--- src/rtl/resize_controller.sv ---
// rtl/resize_controller.sv - sequencing controller for the grayscale resizing coprocessor
//
// Walks the destination image in raster order, fetches 1 (zoom/decimation)
// or 4 (block average) source pixels per output pixel from a 1-cycle-latency
// source RAM into registered operands, and writes the core result to the
// destination RAM.
//
// Ports:
//   clk, rst_n          clock, asynchronous active-low reset
//   start, mode         job request (sampled in IDLE) and operation select
//   busy, done, err     status: not-IDLE, end-of-job pulse, reserved-mode flag
//   src_addr            source RAM read address
//   src_rd_data         source RAM read data
//   p00..p11            registered operands to the resizing core
//   algorithm_select    core algorithm (01 block average, 00 pass-through)
//   core_pixel          core result
//   dst_addr, dst_wr_en, dst_wr_data  destination RAM write port

module resize_controller #(
  parameter int SRC_W  = 160,
  parameter int SRC_H  = 120,
  parameter int ADDR_W = 17
) (
  input  logic              clk,
  input  logic              rst_n,
  input  logic              start,
  input  logic [1:0]        mode,
  output logic              busy,
  output logic              done,
  output logic              err,
  output logic [ADDR_W-1:0] src_addr,
  input  logic [7:0]        src_rd_data,
  output logic [7:0]        p00,
  output logic [7:0]        p01,
  output logic [7:0]        p10,
  output logic [7:0]        p11,
  output logic [1:0]        algorithm_select,
  input  logic [7:0]        core_pixel,
  output logic [ADDR_W-1:0] dst_addr,
  output logic              dst_wr_en,
  output logic [7:0]        dst_wr_data
);

  localparam logic [1:0] MODE_ZOOM = 2'b00;
  localparam logic [1:0] MODE_RSVD = 2'b01;
  localparam logic [1:0] MODE_AVG  = 2'b11;

  localparam logic [ADDR_W-1:0] SW      = ADDR_W'(SRC_W);
  localparam logic [ADDR_W-1:0] ZOOM_W  = ADDR_W'(2 * SRC_W);
  localparam logic [ADDR_W-1:0] ZOOM_H  = ADDR_W'(2 * SRC_H);
  localparam logic [ADDR_W-1:0] SMALL_W = ADDR_W'(SRC_W / 2);
  localparam logic [ADDR_W-1:0] SMALL_H = ADDR_W'(SRC_H / 2);

  typedef enum logic [2:0] {
    S_IDLE,
    S_RD,
    S_CAP,
    S_WR,
    S_DONE
  } state_t;

  state_t            state;
  logic [1:0]        mode_q;
  logic [ADDR_W-1:0] dx;
  logic [ADDR_W-1:0] dy;
  logic [1:0]        k;

  logic [ADDR_W-1:0] dst_w;
  logic [ADDR_W-1:0] dst_h;
  logic [1:0]        k_last;
  logic              last_x;
  logic              last_y;
  logic [ADDR_W-1:0] next_dx;
  logic [ADDR_W-1:0] next_dy;

  // Source address for destination pixel (x, y) and read index kk. The 2x
  // downscale modes share one formula: decimation is the kk=0 average read,
  // and the kk bits simply fill the LSB freed by doubling the coordinates.
  function automatic logic [ADDR_W-1:0] src_addr_of(
    input logic [1:0]        m,
    input logic [ADDR_W-1:0] x,
    input logic [ADDR_W-1:0] y,
    input logic [1:0]        kk
  );
    logic [ADDR_W-1:0] sx;
    logic [ADDR_W-1:0] sy;
    if (m == MODE_ZOOM) begin
      sx = {1'b0, x[ADDR_W-1:1]};
      sy = {1'b0, y[ADDR_W-1:1]};
    end else begin
      sx = {x[ADDR_W-2:0], kk[0]};
      sy = {y[ADDR_W-2:0], kk[1]};
    end
    return sy * SW + sx;
  endfunction

  always_comb begin
    dst_w   = (mode_q == MODE_ZOOM) ? ZOOM_W : SMALL_W;
    dst_h   = (mode_q == MODE_ZOOM) ? ZOOM_H : SMALL_H;
    k_last  = (mode_q == MODE_AVG) ? 2'd3 : 2'd0;
    last_x  = (dx == dst_w - 1'b1);
    last_y  = (dy == dst_h - 1'b1);
    next_dx = last_x ? '0 : dx + 1'b1;
    next_dy = last_x ? dy + 1'b1 : dy;
  end

  // The core output is used directly; operands are frozen outside CAP.
  assign dst_wr_data = core_pixel;

  always_ff @(posedge clk or negedge rst_n) begin
    if (!rst_n) begin
      state            <= S_IDLE;
      mode_q           <= MODE_ZOOM;
      dx               <= '0;
      dy               <= '0;
      k                <= '0;
      busy             <= 1'b0;
      done             <= 1'b0;
      err              <= 1'b0;
      src_addr         <= '0;
      dst_addr         <= '0;
      dst_wr_en        <= 1'b0;
      p00              <= '0;
      p01              <= '0;
      p10              <= '0;
      p11              <= '0;
      algorithm_select <= 2'b00;
    end else begin
      dst_wr_en <= 1'b0;
      done      <= 1'b0;
      case (state)
        S_IDLE: begin
          if (start) begin
            mode_q           <= mode;
            dx               <= '0;
            dy               <= '0;
            k                <= '0;
            busy             <= 1'b1;
            src_addr         <= '0;
            algorithm_select <= (mode == MODE_AVG) ? 2'b01 : 2'b00;
            if (mode == MODE_RSVD) begin
              state <= S_DONE;
              err   <= 1'b1;
              done  <= 1'b1;
            end else begin
              state <= S_RD;
              err   <= 1'b0;
            end
          end
        end
        // Address is already on src_addr; this cycle is the RAM latency.
        S_RD: state <= S_CAP;
        S_CAP: begin
          case (k)
            2'd0:    p00 <= src_rd_data;
            2'd1:    p01 <= src_rd_data;
            2'd2:    p10 <= src_rd_data;
            default: p11 <= src_rd_data;
          endcase
          if (k != k_last) begin
            k        <= k + 2'd1;
            src_addr <= src_addr_of(mode_q, dx, dy, k + 2'd1);
            state    <= S_RD;
          end else begin
            dst_wr_en <= 1'b1;
            dst_addr  <= dy * dst_w + dx;
            state     <= S_WR;
          end
        end
        S_WR: begin
          k  <= '0;
          dx <= next_dx;
          dy <= next_dy;
          if (last_x && last_y) begin
            done  <= 1'b1;
            state <= S_DONE;
          end else begin
            src_addr <= src_addr_of(mode_q, next_dx, next_dy, 2'd0);
            state    <= S_RD;
          end
        end
        S_DONE: begin
          busy  <= 1'b0;
          state <= S_IDLE;
        end
        default: begin
          busy  <= 1'b0;
          state <= S_IDLE;
        end
      endcase
    end
  end

endmodule

--- config.mk ---
export PLATFORM = ihp-sg13g2
export DESIGN_NAME = resize_controller
export DESIGN_NICKNAME = d
export VERILOG_FILES = /design/src/rtl/resize_controller.sv
export SDC_FILE = /design/constraint.sdc
export NUM_CORES = 1
export LEC_CHECK = 0
export ABC_AREA = 1
export ABC_CLOCK_PERIOD_IN_PS = 7200
export BUFFER_PORTS_ARGS = -buffer_cell sg13g2_buf_2
export CAP_MARGIN = 0
export CORE_ASPECT_RATIO = 0.5
export CORE_UTILIZATION = 66
export DETAILED_ROUTE_END_ITERATION = 16
export HOLD_SLACK_MARGIN = 0.02
export PLACE_DENSITY = 0.92
export SLEW_MARGIN = 30
export SYNTH_ARGS = -nofsm -noshare
export SYNTH_HDL_FRONTEND = slang
export SYNTH_SLANG_ARGS = --single-unit
--- constraint.sdc ---
create_clock -name clk -period 7.2 [get_ports clk]
set_input_delay 1.44 -clock clk [delete_from_list [all_inputs] [get_ports clk]]
set_output_delay 1.44 -clock clk [all_outputs]
set_load 0.02 [all_outputs]
; ---- After elaboration in Yosys (flattened, before gate mapping)
; Index checks and enable logic that the tools add are counted.
[op_classes]
addsub = 8
multipliers = 3
n_div = 0
magnitude_cmp = 0
n_eq_ne = 14
n_shift = 0
muxes = 40
bitwise = 3
n_reduce_logical = 18
[op_table]
columns = op, count
row1 = $mux 17, 17
row2 = $pmux 17 s2, 2
row3 = $add 17x17->17, 3
row4 = $pmux 17 s3, 1
row5 = $add 17x1->17 const B, 2
row6 = $eq 17x17->1, 2
row7 = $mul 17x3->12 const B, 2
row8 = $mul 17x9->17, 1
row9 = $reduce_and 2->1, 8
row10 = $pmux 3 s4, 1
row11 = $sub 9x1->10 const B, 1
row12 = $mux 3, 3
row13 = $mux 9, 1
row14 = $sub 8x1->9 const B, 1
row15 = $mux 2, 4
row16 = $mux 8, 1
row17 = $mux 1, 7
row18 = $eq 2x2->1 const B, 3
row19 = $eq 3x2->1 const B, 2
row20 = $ne 2x2->1 const B, 3
row21 = $pmux 2 s3, 1
row22 = $reduce_or 3->1, 2
row23 = $eq 2x1->1 const B, 2
row24 = $logic_not 2->1, 2
row25 = 11 further kinds, 14
[totals]
ff_bits = 113
latch_bits = 0
ram_bits = 0
mem_bits_ro = 0
input_bits = 21
mem_count = 0

; ---- Logic depth before layout (Yosys ltp)
; Gate-level depths: netlist of run 1.
[depth]
depth_word = 12
depth_mapped = 37
depth_no_buf = 36

; ---- Least setup slack after synthesis of run 1
; OpenSTA, ideal clock, no wires.
[synth_timing]
path_type = in2out
start = input core_pixel[0]
end = output dst_wr_data[0]
arrival_ns = 1.537
required_time_ns = 5.760
path_slack_ns = 4.223
cell_stages = 1
path_buffers = 1
cell_sequence = buf_1
[synth_lines]
columns = item, line
row1 = from (decl), 38  ; input logic [7:0] core_pixel,
row2 = to (decl), 41  ; output logic [7:0] dst_wr_data
; No word-level cell between the ends.

; ---- Worst setup path in the final report of run 1
[layout_timing]
start = register mode_q[1]
end = register src_addr[16]
[layout_via]
elab_chain_len = 12
word_cells_on_any_way = 35
classes_between = add/sub (4) / mul (2) / eq/ne (6) / mux (20) / reduce/logical (3)
[layout_lines]
columns = item, line
row1 = from (decl), 63  ; logic [1:0] mode_q;
row2 = from (signal assigned), 134  ; mode_q <= mode;
row3 = $logic_not 2->1, "87, 98, 99"
row4 = $mux 9, 98  ; dst_w = (mode_q == MODE_ZOOM) ? ZOOM_W : SMALL_W;
row5 = $sub 9x1->10, 101  ; last_x = (dx == dst_w - 1'b1);
row6 = $eq 17x17->1, 101
row7 = $mux 17, 104  ; next_dy = last_x ? dy + 1'b1 : dy;
row8 = $mux 17, 87  ; if (m == MODE_ZOOM) begin
row9 = $mux 17, 174  ; if (last_x && last_y) begin
row10 = $mux 17, 131  ; case (state)
row11 = $mul 17x3->12, 94  ; return sy * SW + sx;
row12 = $add 17x17->17, 94
row13 = $mux 17, 174
row14 = $pmux 17 s3, 131
row15 = to (signal assigned), 162  ; src_addr <= src_addr_of(mode_q, dx, dy, k + 2'd1);
row16 = to (signal assigned), 178  ; src_addr <= src_addr_of(mode_q, next_dx, next_dy, 2'd0);
row17 = to (decl), 31  ; output logic [ADDR_W-1:0] src_addr,
; Several ways; a longest one is shown, not always the timed one. The select of a mux whose other input is x is not followed.
; A chain may end at the register's enable or synchronous reset.

==> impl_metrics.py, run 1 <==
metrics = {
    "global_routing": {
        "globalRouteOverflowTotal": 0,
        "grt_max_degree": 17,
        "grt_pass1_wl_mm": 54.0,
        "first_global_vias": 8547,
        "antenna_found_initial": 0,
        "grt.total_usage": 0.121,
    },
    "yosys": {
        "synthesis.yosys.warnings": 1,
        "postSynthNetCount": 1307,
        "synth.lib_cells_used.distinct": 33,
        "netlist_top_cells_area": "sg13g2_dfrbpq_1 (34%), sg13g2_nand2_1 (12%), sg13g2_xnor2_1 (7.4%), sg13g2_o21ai_1 (7.2%), sg13g2_nor2_1 (5.9%)",
        "yosys_register_bits": 112,
        "syn-mean-instance-area_um2": 12.4,
        "synth_flop_type": "sg13g2_dfrbpq_1",
        "synth.top_cell.area_share": 0.344,
        "synthDominantAreaCellType": "sg13g2_dfrbpq_1",
        "synthesis.instances": 1286,
        "synth.yosys.seq_area_share": 0.344,
        "syn_area_um2": 15900,
    },
    "critical_path": {
        "cp_max_fanout": 8,
        "worst-setup-path-type": "flip-flop to flip-flop",
        "startpoint_type": "flip-flop",
        "cp.arrival_ns": 3.66,
        "cp_data_required_time_ns": 7.37,
        "critPathCaptureType": "flip-flop",
    },
    "flow_run": {
        "max-cap-violations": 0,
    },
    "place": {
        "detailedPlacementHpwl_mm": 27.0,
        "port_buffers": 83,
        "post_dp_cell_area_um2": 16500,
        "gp_congestion": 0.511,
        "preCtsSetupSlack_ns": 3.76,
        "instance_count_after_placement_with_tap_cells_included": 1368,
    },
    "clock_network": {
        "clockRootBuffer": "sg13g2_buf_8",
        "cts-hold-fix-buffers": 0,
        "clkTransAtPathRegs_ns": 0.03,
        "ctsResizeCount": 0,
        "cts_setup_buffers": 0,
        "clock_latency_reported_for_the_late_side_of_the_worst_skew_pair_ns": 0.30,
        "numClockSinks": 112,
        "tritoncts.num_buffers": 17,
        "htree_levels": 4,
        "clock_path_buffers": 2,
        "tritoncts": "done",
    },
    "floorplanning": {
        "die_height_um": 145,
        "design.core.area_um2": 23200,
        "n_tap_cell": 0,
        "width_of_the_chip_um": 255,
        "design.die.area_um2": 36900,
        "starting_utilization_of_the_core_area": 0.687,
        "fp-row-count": 28,
        "num_io_pins": 101,
    },
    "sta": {
        "timing.final.ws_setup_ns": 3.71,
        "clock_skew_ns": 0.0133,
        "drv_fanout": 1,
        "relSlewSlack": 0.865,
        "setup_viol_count_final": 0,
        "final_clock_period_utilization_by_the_worst_path": 0.485,
        "finalWorstPathRequiredPeriod_ns": 3.49,
        "rsz0062_at_grt": "no",
        "final.setup.tns_ns": 0,
        "timing.final.max_slew_violations": 0,
        "fmax_mhz": 286,
        "worst-slew-pin-transition_ns": 0.339,
        "final-hold-violation-count": 0,
    },
    "routing": {
        "route.metal3.wl_mm": 14.7,
        "drc_errors": 0,
        "highest-signal-layer": "Metal5",
        "drt_pre_antenna_iters": 5,
        "detailedRoute.firstIterationViolations": 774,
        "postRouteAntennaNets": 0,
        "metal2_length_mm": 16.5,
        "wl_metal4_mm": 2.65,
        "total_wirelength_of_the_detailed_routed_design_mm": 33.9,
        "detail_route.wl_per_cell_um": 24.5,
        "vias_per_cell": 6.38,
        "vias": 8831,
    },
    "status": {
        "failed_checks": "max-fanout violations",
        "status": "complete, but fails checks",
    },
    "layout": {
        "num_antenna_cells": 0,
        "design.final.nets": 1408,
        "post-route-cell-area_um2": 17300,
        "layout-drive-gt1-share": 0.129,
        "post_layout_nonfiller_instances": 1385,
        "fillCellCount": 1050,
        "utilization": 0.744,
        "multi_input_comb_area_um2": 9020,
        "area_delta_synth_final_pct": 8.24,
        "regArea_um2": 5490,
    },
    "power_and_ir_drop": {
        "pwr_density_cell_nw_per_um2": 236,
        "leakagePower_nw": 483,
        "max_ir_drop_vdd_v": 0.00433,
    },
    "worst_hold_path": {
        "worstHoldPathType": "flip-flop to flip-flop",
    },
}
==> critical path, cell delays in order (launching register included) <==
cell and delay (ns):
sg13g2_dfrbpq_1 0.23, sg13g2_nor2_2 0.16, sg13g2_buf_1 0.20, sg13g2_buf_1 0.17, sg13g2_buf_1 0.19, sg13g2_buf_1 0.21
sg13g2_buf_1 0.19, sg13g2_nand2_1 0.17, sg13g2_nand2_1 0.16, sg13g2_xnor2_1 0.14, sg13g2_xor2_1 0.15, sg13g2_nor2b_1 0.13
sg13g2_o21ai_1 0.11, sg13g2_a21oi_1 0.13, sg13g2_nand2b_1 0.12, sg13g2_nand2_1 0.08, sg13g2_nand3_1 0.07, sg13g2_nand2_1 0.11
sg13g2_o21ai_1 0.17, sg13g2_a21oi_1 0.16, sg13g2_or2_1 0.14, sg13g2_a21oi_1 0.11, sg13g2_a21oi_2 0.08
==> per-stage QoR <==
| stage | total power [mW] | hold WS, ns |
|---|---|---|
| 3_5_place_dp | 3.50 | 0.279 |
| 4_1_cts | 4.04 | 0.289 |
| 2_1_floorplan | 2.99 | 0.278 |
| 3_3_place_gp | 3.40 | 0.277 |
| 6_report | 4.07 | 0.290 |
| 5_1_grt | 4.34 | 0.307 |
==> cell usage in the layout (no fill, tap or decap), drive strengths merged, types with 3 or more instances in the layout <==
cell | synthesis | final
nand2 | 309 | 309
buf | 66 | 165
nor2 | 139 | 139
inv | 137 | 137
o21ai | 127 | 127
dfrbpq | 112 | 112
a21oi | 84 | 84
xnor2 | 81 | 81
nand3 | 67 | 67
xor2 | 35 | 35
nor2b | 25 | 25
nand2b | 25 | 25
nor3 | 19 | 19
a21o | 19 | 19
a22oi | 14 | 14
and2 | 8 | 8
or2 | 6 | 6
nand4 | 4 | 4
mux2 | 4 | 4
nand3b | 3 | 3
==> registers in the layout, indices dropped and copies added (netlist names) <==
name              cells
p10                   8
p00                   8
mode_q                2
dx                   17
dst_addr             17
dy                   17
err                   1
busy                  1
k                     2
algorithm_select      1
p01                   8
dst_wr_en             1
src_addr             17
state                 3
done                  1
p11                   8
==> per-layer routing <==
layer | GRT usage | up-vias
Metal1 | - | 4354
Metal2 | 0.300 | 4008
Metal3 | 0.187 | 465
Metal4 | 0.00837 | 4
Metal5 | 0 | -
==> final timing paths <==
check	depth (start not counted)	end	from	slack [ns]
max	22	src_addr[16]$_DFFE_PN0P_	mode_q[1]$_DFFE_PN0P_	3.71
min	2	src_addr[2]$_DFFE_PN0P_	src_addr[2]$_DFFE_PN0P_	0.29
max reg2reg	22	src_addr[16]$_DFFE_PN0P_	mode_q[1]$_DFFE_PN0P_	3.71
min reg2reg	2	src_addr[2]$_DFFE_PN0P_	src_addr[2]$_DFFE_PN0P_	0.29
max in group asynchronous	7	dst_addr[4]$_DFFE_PN0P_	rst_n	4.43
min in group asynchronous	1	src_addr[14]$_DFFE_PN0P_	rst_n	1.37
==> layout make-up <==
| type | instances | share of cell area |
|---|---|---|
| flip-flops and latches | 112 | 0.318 |
| tie cells | 1 | 0.000420 |
| clock buffers | 17 | 0.0434 |
| multi-input cells | 970 | 0.523 |
| inverters | 137 | 0.0448 |
| repair buffers | 148 | 0.0709 |
==> report_power, final <==
part,internal [mW],switching [mW],total (mW)
Combinational,0.800,1.38,2.18
Clock,0.333,0.179,0.512
Sequential,1.22,0.153,1.38
Total,2.36,1.72,4.07
==> synth_stat cells, types with 14 or more instances <==
library cell	count
sg13g2_dfrbpq_1	112
sg13g2_inv_1	124
sg13g2_buf_1	43
sg13g2_o21ai_1	127
sg13g2_nand2_1	260
sg13g2_a22oi_1	14
sg13g2_nor2b_1	25
sg13g2_nor3_1	18
sg13g2_nand3_1	67
sg13g2_a21o_1	18
sg13g2_xnor2_1	81
sg13g2_xor2_1	35
sg13g2_nand2_2	49
sg13g2_nor2_1	130
sg13g2_nand2b_1	22
sg13g2_a21oi_1	81
==> cells by family (layout without fill, tap and decap cells) <==
kind of cell	count (synthesis)	count (layout)	synth area share
buffers and inverters	203	302	0.0899
and+or+nand+nor	606	606	0.310
other	1	1	0.000455
DFF	112	112	0.344
xor gates and xnor gates	116	116	0.106
muxes	4	4	0.00455
AOI/OAI and AO/OA	244	244	0.146
(Power assumes the default switching activity.)
==> run 2, diff against run 1 <==
--- a/config.mk
+++ b/config.mk
@@ -6,14 +6,14 @@
 export NUM_CORES = 1
 export LEC_CHECK = 0
 export ABC_AREA = 1
-export ABC_CLOCK_PERIOD_IN_PS = 7200
+export ABC_CLOCK_PERIOD_IN_PS = 3100
 export BUFFER_PORTS_ARGS = -buffer_cell sg13g2_buf_2
 export CAP_MARGIN = 0
 export CORE_ASPECT_RATIO = 0.5
-export CORE_UTILIZATION = 66
+export CORE_UTILIZATION = 55
 export DETAILED_ROUTE_END_ITERATION = 16
 export HOLD_SLACK_MARGIN = 0.02
-export PLACE_DENSITY = 0.92
+export PLACE_DENSITY = 0.82
 export SLEW_MARGIN = 30
 export SYNTH_ARGS = -nofsm -noshare
 export SYNTH_HDL_FRONTEND = slang
==> constraint.sdc (replaced) <==
create_clock -name clk -period 3.1 [get_ports clk]
set_input_delay 0.62 -clock clk [delete_from_list [all_inputs] [get_ports clk]]
set_output_delay 0.62 -clock clk [all_outputs]
set_load 0.02 [all_outputs]
==> run 2 against run 1 <==
Against the previous run:
- largest cell class unchanged
- non-clock buffer count increased by 70
- count of clock-buffer cells in the layout unchanged
- clock power increased by 130%
- die area increased by 16%
- global-route usage decreased by 1.8 points
- sequential power increased by 130%
- wire length increased by 3.1%
- via count increased by 2.1%
- the run still ends with max-fanout violations unresolved
- sequential cell count unchanged
- first-iteration DRC count decreased by 18%
==> impl_metrics.py, run 2 (same netlist as run 1, synthesis figures left out) <==
metrics = {
    "flow_run": {
        "max-cap-violations": 0,
    },
    "critical_path": {
        "crit_path_max_incr_delay_ns": 0.21,
        "crit_path_top_delay_cell": "sg13g2_dfrbpq_2",
        "cp_max_fanout": 8,
        "startpoint_type": "flip-flop",
        "cp_data_required_time_ns": 3.28,
        "cp.arrival_ns": 3.19,
        "crit_end": "dst_addr[16]$_DFFE_PN0P_",
        "rr_endpoint": "dst_addr[16]$_DFFE_PN0P_",
        "timing.critical_path.from": "mode_q[1]$_DFFE_PN0P_",
        "critPathCaptureType": "flip-flop",
        "worst_r2r_path_depth": 28,
        "worst-setup-path-type": "flip-flop to flip-flop",
        "worstReg2RegStart": "mode_q[1]$_DFFE_PN0P_",
        "crit_top_cell": "sg13g2_nand2_1",
        "slack_of_the_worst_reg_to_reg_path_ns": 0.09,
    },
    "clock_network": {
        "cts-hold-fix-buffers": 0,
        "numClockSinks": 112,
        "clockRootBuffer": "sg13g2_buf_8",
        "clock_latency_reported_for_the_late_side_of_the_worst_skew_pair_ns": 0.30,
        "tritoncts.num_buffers": 17,
        "htree_levels": 4,
        "clkTransAtPathRegs_ns": 0.03,
        "clock_path_buffers": 2,
        "tritoncts": "done",
    },
    "floorplanning": {
        "design.core.area_um2": 28200,
        "design.die.area_um2": 42900,
        "width_of_the_chip_um": 276,
        "num_io_pins": 101,
        "fp-row-count": 31,
        "starting_utilization_of_the_core_area": 0.566,
        "n_tap_cell": 0,
        "die_height_um": 155,
    },
    "power_and_ir_drop": {
        "max_ir_drop_vdd_v": 0.00971,
        "clock_power_share": 0.123,
        "power.share.combinational": 0.551,
        "cell_internal_pwr_mw": 5.65,
        "net_switching_share_of_the_total_power": 0.420,
        "share_seq_of_total_power": 0.326,
        "leakagePower_nw": 748,
        "switchingPower_mw": 4.09,
        "pwr_density_cell_nw_per_um2": 542,
    },
    "status": {
        "status": "complete, but fails checks",
        "failed_checks": "max-fanout violations",
    },
    "sta": {
        "timing.final.ws_setup_ns": 0.0937,
        "timing.final.max_slew_violations": 0,
        "fmax_mhz": 333,
        "drv_fanout": 1,
        "finalWorstPathRequiredPeriod_ns": 3.01,
        "final-hold-violation-count": 0,
        "final_clock_period_utilization_by_the_worst_path": 0.970,
        "worst-slew-pin-transition_ns": 0.319,
        "clock_skew_ns": 0.0152,
        "relSlewSlack": 0.873,
        "final.setup.tns_ns": 0,
        "setup_viol_count_final": 0,
    },
    "routing": {
        "vias": 9017,
        "total_wirelength_of_the_detailed_routed_design_mm": 34.9,
        "drt_pre_antenna_iters": 5,
        "drc_errors": 0,
        "detail_route.wl_per_cell_um": 24.0,
        "vias_per_cell": 6.20,
        "postRouteAntennaNets": 0,
        "detailedRoute.firstIterationViolations": 631,
    },
    "layout": {
        "fillCellCount": 1463,
        "utilization": 0.638,
        "area_delta_synth_final_pct": 12.7,
        "num_antenna_cells": 0,
        "final_cell_mix": "sg13g2_nand2_1 (242), sg13g2_o21ai_1 (127), sg13g2_buf_1 (126)",
        "post_layout_nonfiller_instances": 1455,
        "final_common_cell": "sg13g2_nand2_1",
        "layout-drive-gt1-share": 0.160,
        "design.final.nets": 1478,
    },
    "global_routing": {
        "antenna_found_initial": 0,
        "grt_pass1_wl_mm": 52.9,
        "first_global_vias": 8334,
        "globalRouteOverflowTotal": 0,
        "grt_max_degree": 17,
        "grt.total_usage": 0.102,
    },
    "place": {
        "preCtsSetupSlack_ns": -0.0511,
        "instance_count_after_placement_with_tap_cells_included": 1386,
        "detailedPlacementHpwl_mm": 26.9,
        "gp_congestion": 0.466,
        "port_buffers": 83,
    },
    "worst_hold_path": {
        "worstHoldPathType": "flip-flop to flip-flop",
    },
}
==> run 2: what timing repair did <==
item | in CTS | in global routing
setup buffers | 3 | 49
pin swaps | 2 | 37
endpoints found under the hold margin | 0 | 0
endpoints found under the setup margin | 3 | 7
gates resized for setup | 3 | 51
==> run 2: how the worst min path moves through the flow <==
| stage | to | start | cells after the start | slack, ns |
|---|---|---|---|---|
| 3_3_place_gp | p10[1]$_DFFE_PN0P_ | p10[1]$_DFFE_PN0P_ | 2 | 0.28 |
| 2_1_floorplan | dy[4]$_DFFE_PN0P_ | dy[4]$_DFFE_PN0P_ | 2 | 0.28 |
| 6_report | src_addr[0]$_DFFE_PN0P_ | src_addr[0]$_DFFE_PN0P_ | 2 | 0.29 |
| 3_5_place_dp | p10[7]$_DFFE_PN0P_ | p10[7]$_DFFE_PN0P_ | 2 | 0.28 |
| 5_1_grt | p00[4]$_DFFE_PN0P_ | p00[4]$_DFFE_PN0P_ | 2 | 0.31 |
| 4_1_cts | src_addr[0]$_DFFE_PN0P_ | src_addr[0]$_DFFE_PN0P_ | 2 | 0.29 |
==> run 2: critical path: cells and delay by family (launching register included) <==
| family | cells | cell delay (ns) |
|---|---|---|
| buf+inv | 4 | 0.44 |
| simple gates | 17 | 1.35 |
| flops | 1 | 0.21 |
| xor+xnor | 5 | 0.69 |
| compound gates | 2 | 0.18 |
==> run 2: metrics by stage <==
step	hold WS (ns)	total power, mW	cell area, um^2
floorplan	0.278	6.93	15900
global placement	0.276	7.97	16600
detailed placement	0.281	8.15	16600
CTS	0.291	9.41	17400
global route	0.305	10.4	18000
finish	0.286	9.74	18000
==> run 2: final cells by class <==
class,instances,area (um^2),area share
multi-input cells,970,9170,0.510
flip-flops and latches,112,5500,0.306
repair buffers,218,1780,0.0989
inverters,137,777,0.0432
clock buffers,17,749,0.0417
tie cells,1,7.26,0.000404
==> run 2: power by group through the flow <==
stage          clock network [mW]  registers, mW  logic, mW
6_report                     1.20           3.18       5.37
3_5_place_dp                    0           3.18       4.97
3_3_place_gp                    0           3.15       4.82
2_1_floorplan                   0           3.25       3.68
5_1_grt                      1.26           3.23       5.89
4_1_cts                      1.21           3.16       5.04
==> run 2: routing by layer <==
| metal | track usage | routed length, um | up-vias |
|---|---|---|---|
| Metal1 | - | - | 4511 |
| Metal4 | 0.00228 | 2210 | 3 |
| Metal2 | 0.259 | 17600 | 4099 |
| Metal5 | 0 | 19 | - |
| Metal3 | 0.160 | 15100 | 404 |
==> run 3, diff against run 2 <==
--- a/config.mk
+++ b/config.mk
@@ -6,14 +6,14 @@
 export NUM_CORES = 1
 export LEC_CHECK = 0
 export ABC_AREA = 1
-export ABC_CLOCK_PERIOD_IN_PS = 3100
+export ABC_CLOCK_PERIOD_IN_PS = 3350
 export BUFFER_PORTS_ARGS = -buffer_cell sg13g2_buf_2
-export CAP_MARGIN = 0
+export CAP_MARGIN = 10
 export CORE_ASPECT_RATIO = 0.5
-export CORE_UTILIZATION = 55
+export CORE_UTILIZATION = 61
 export DETAILED_ROUTE_END_ITERATION = 16
 export HOLD_SLACK_MARGIN = 0.02
-export PLACE_DENSITY = 0.82
+export PLACE_DENSITY = 0.86
 export SLEW_MARGIN = 30
 export SYNTH_ARGS = -nofsm -noshare
 export SYNTH_HDL_FRONTEND = slang
==> constraint.sdc (replaced) <==
create_clock -name clk -period 3.35 [get_ports clk]
set_input_delay 0.67 -clock clk [delete_from_list [all_inputs] [get_ports clk]]
set_output_delay 0.67 -clock clk [all_outputs]
set_load 0.02 [all_outputs]
==> run 3 against run 2 <==
Against the previous run:
- the flow still finishes with violations (max-fanout violations)
- non-clock buffer count fell by 54
- utilization rose by 6.0 points
- total power fell by 10%
- clock skew decreased by 0.0019 ns
- count of clock-buffer cells in the layout unchanged
- clock power fell by 7%
- sequential power decreased by 7.5%
- highest routed layer unchanged
- critical path type unchanged
- worst hold slack got worse by 0.00062 ns
==> impl_metrics.py, run 3 (same netlist as run 1, synthesis figures left out) <==
metrics = {
    "global_routing": {
        "grt.total_usage": 0.110,
        "globalRouteOverflowTotal": 0,
        "grt_max_degree": 17,
        "grt_pass1_wl_mm": 52.2,
        "antenna_found_initial": 0,
        "first_global_vias": 8302,
    },
    "sta": {
        "final_clock_period_utilization_by_the_worst_path": 0.943,
        "worst-slew-pin-transition_ns": 0.268,
        "clock_skew_ns": 0.0133,
        "final.setup.tns_ns": 0,
        "relSlewSlack": 0.893,
        "finalWorstPathRequiredPeriod_ns": 3.16,
        "drv_fanout": 1,
        "timing.final.max_slew_violations": 0,
        "setup_viol_count_final": 0,
        "timing.final.ws_setup_ns": 0.192,
        "fmax_mhz": 317,
        "rsz0062_at_grt": "no",
        "final-hold-violation-count": 0,
    },
    "power_and_ir_drop": {
        "pwr_density_cell_nw_per_um2": 502,
        "switchingPower_mw": 3.65,
        "clock_power_share": 0.126,
        "power.share.combinational": 0.537,
        "leakagePower_nw": 577,
        "share_seq_of_total_power": 0.336,
        "max_ir_drop_vdd_v": 0.0129,
        "cell_internal_pwr_mw": 5.10,
        "net_switching_share_of_the_total_power": 0.417,
    },
    "clock_network": {
        "cts-hold-fix-buffers": 0,
        "tritoncts.num_buffers": 17,
        "htree_levels": 4,
        "clock_latency_reported_for_the_late_side_of_the_worst_skew_pair_ns": 0.30,
        "clockRootBuffer": "sg13g2_buf_8",
        "tritoncts": "done",
        "clock_path_buffers": 2,
        "clkTransAtPathRegs_ns": 0.03,
        "numClockSinks": 112,
    },
    "layout": {
        "final_cell_mix": "sg13g2_nand2_1 (258), sg13g2_nor2_1 (130), sg13g2_o21ai_1 (127)",
        "layout-drive-gt1-share": 0.137,
        "area_delta_synth_final_pct": 9.33,
        "design.final.nets": 1424,
        "final_common_cell": "sg13g2_nand2_1",
        "num_antenna_cells": 0,
    },
    "worst_hold_path": {
        "holdCritStartpoint": "p11[1]$_DFFE_PN0P_",
        "worstHoldPathType": "flip-flop to flip-flop",
        "worst_hold_path.endpoint": "p11[1]$_DFFE_PN0P_",
        "worstHoldPathCells": 2,
    },
    "routing": {
        "vias_per_cell": 6.23,
        "detail_route.wl_per_cell_um": 23.8,
        "detailedRoute.firstIterationViolations": 640,
        "vias": 8723,
        "route.metal3.wl_mm": 14.8,
        "drt_pre_antenna_iters": 5,
        "total_wirelength_of_the_detailed_routed_design_mm": 33.4,
        "postRouteAntennaNets": 0,
        "drc_errors": 0,
        "wl_metal4_mm": 2.22,
        "metal2_length_mm": 16.3,
    },
    "critical_path": {
        "rr_endpoint": "src_addr[16]$_DFFE_PN0P_",
        "startpoint_type": "flip-flop",
        "critPathCaptureType": "flip-flop",
        "worstReg2RegStart": "mode_q[1]$_DFFE_PN0P_",
        "worst_r2r_path_depth": 23,
        "worst-setup-path-type": "flip-flop to flip-flop",
        "cp_max_fanout": 8,
        "slack_of_the_worst_reg_to_reg_path_ns": 0.19,
        "cp.arrival_ns": 3.33,
        "cp_data_required_time_ns": 3.52,
    },
    "floorplanning": {
        "design.core.area_um2": 25000,
        "fp-row-count": 29,
        "num_io_pins": 101,
        "starting_utilization_of_the_core_area": 0.638,
        "n_tap_cell": 0,
        "width_of_the_chip_um": 264,
        "design.die.area_um2": 39400,
        "die_height_um": 149,
    },
    "place": {
        "port_buffers": 83,
        "preCtsSetupSlack_ns": 0.0950,
        "gp_congestion": 0.497,
        "detailedPlacementHpwl_mm": 26.6,
    },
    "flow_run": {
        "max-cap-violations": 0,
    },
    "status": {
        "status": "complete, but fails checks",
        "failed_checks": "max-fanout violations",
    },
}
-- run 3: cell types whose count changed in the layout (fill, tap and decap cells not counted), sizes merged --
cell and change:
buf -54
-- run 3: how the worst max path moves through the flow --
stage,from,to,slack [ns],cells after the start
finish,mode_q[1]$_DFFE_PN0P_,src_addr[16]$_DFFE_PN0P_,0.19,23
global route,mode_q[1]$_DFFE_PN0P_,src_addr[16]$_DFFE_PN0P_,0.004,31
CTS,mode_q[1]$_DFFE_PN0P_,dst_addr[16]$_DFFE_PN0P_,0.09,27
detailed placement,mode_q[1]$_DFFE_PN0P_,dst_addr[15]$_DFFE_PN0P_,0.1,25
global placement,mode_q[1]$_DFFE_PN0P_,src_addr[16]$_DFFE_PN0P_,0.29,23
floorplan,dx[0]$_DFFE_PN0P_,src_addr[16]$_DFFE_PN0P_,0.75,26
-- run 3: metal layers --
metal | GRT usage | part of all wire | vias up
Metal1 | - | - | 4385
Metal4 | 0.00351 | 0.067 | 14
Metal5 | 0 | 0.0035 | -
Metal3 | 0.177 | 0.44 | 385
Metal2 | 0.271 | 0.49 | 3939
-- run 3: final cells by class --
| class | instances | area, um^2 |
|---|---|---|
| Sequential cell | 112 | 5490 |
| Tie cell | 1 | 7.26 |
| Fill cell | 1242 | 7560 |
| Timing Repair Buffer | 164 | 1380 |
| Clock buffer | 17 | 749 |
| Multi-Input combinational cell | 970 | 9040 |
| Inverter | 137 | 775 |
-- run 3: timing repair --
action                                  CTS  global route
setup buffers                             0            12
gates resized for setup                   0             8
endpoints found under the setup margin    0             5
-- run 3: power groups by stage --
| stage | Sequential (mW) | Combinational, mW | Clock [mW] |
|---|---|---|---|
| final | 2.94 | 4.70 | 1.11 |
| after global routing | 2.99 | 5.16 | 1.17 |
| after CTS | 2.93 | 4.59 | 1.12 |
| after detailed placement | 2.94 | 4.56 | 0 |
| after global placement | 2.92 | 4.39 | 0 |
| after floorplan | 3.01 | 3.41 | 0 |
-- run 3: worst max-delay path: stages, from the launching register on --
cell and delay (ns):
sg13g2_dfrbpq_1 0.22, sg13g2_nor2_2 0.12, sg13g2_buf_2 0.15, sg13g2_buf_2 0.14, sg13g2_nand2_2 0.10, sg13g2_nor2_1 0.17, sg13g2_nor2_1 0.12, sg13g2_o21ai_1 0.09
sg13g2_xor2_1 0.20, sg13g2_xor2_1 0.16, sg13g2_nor2_1 0.08, sg13g2_a21oi_1 0.11, sg13g2_nor2b_1 0.10, sg13g2_nor2_1 0.13, sg13g2_o21ai_1 0.12, sg13g2_a21oi_1 0.18
sg13g2_nand2_1 0.10, sg13g2_nand3_1 0.05, sg13g2_nand2_1 0.08, sg13g2_o21ai_1 0.16, sg13g2_a21oi_1 0.13, sg13g2_or2_1 0.13, sg13g2_a21oi_1 0.11, sg13g2_a21oi_2 0.08
-- run 3: metrics by stage --
stage          instance area [um^2]  hold WS (ns)  total power [mW]  instances  utilization
2_1_floorplan                 15900         0.278              6.42       1286            -
3_3_place_gp                  16500         0.276              7.32       1372        0.662
3_5_place_dp                  16500         0.280              7.50       1372        0.662
4_1_cts                       17300         0.290              8.64       1389        0.692
5_1_grt                       17400         0.306              9.32       1401        0.698
6_report                      17400         0.286              8.75       1401        0.698
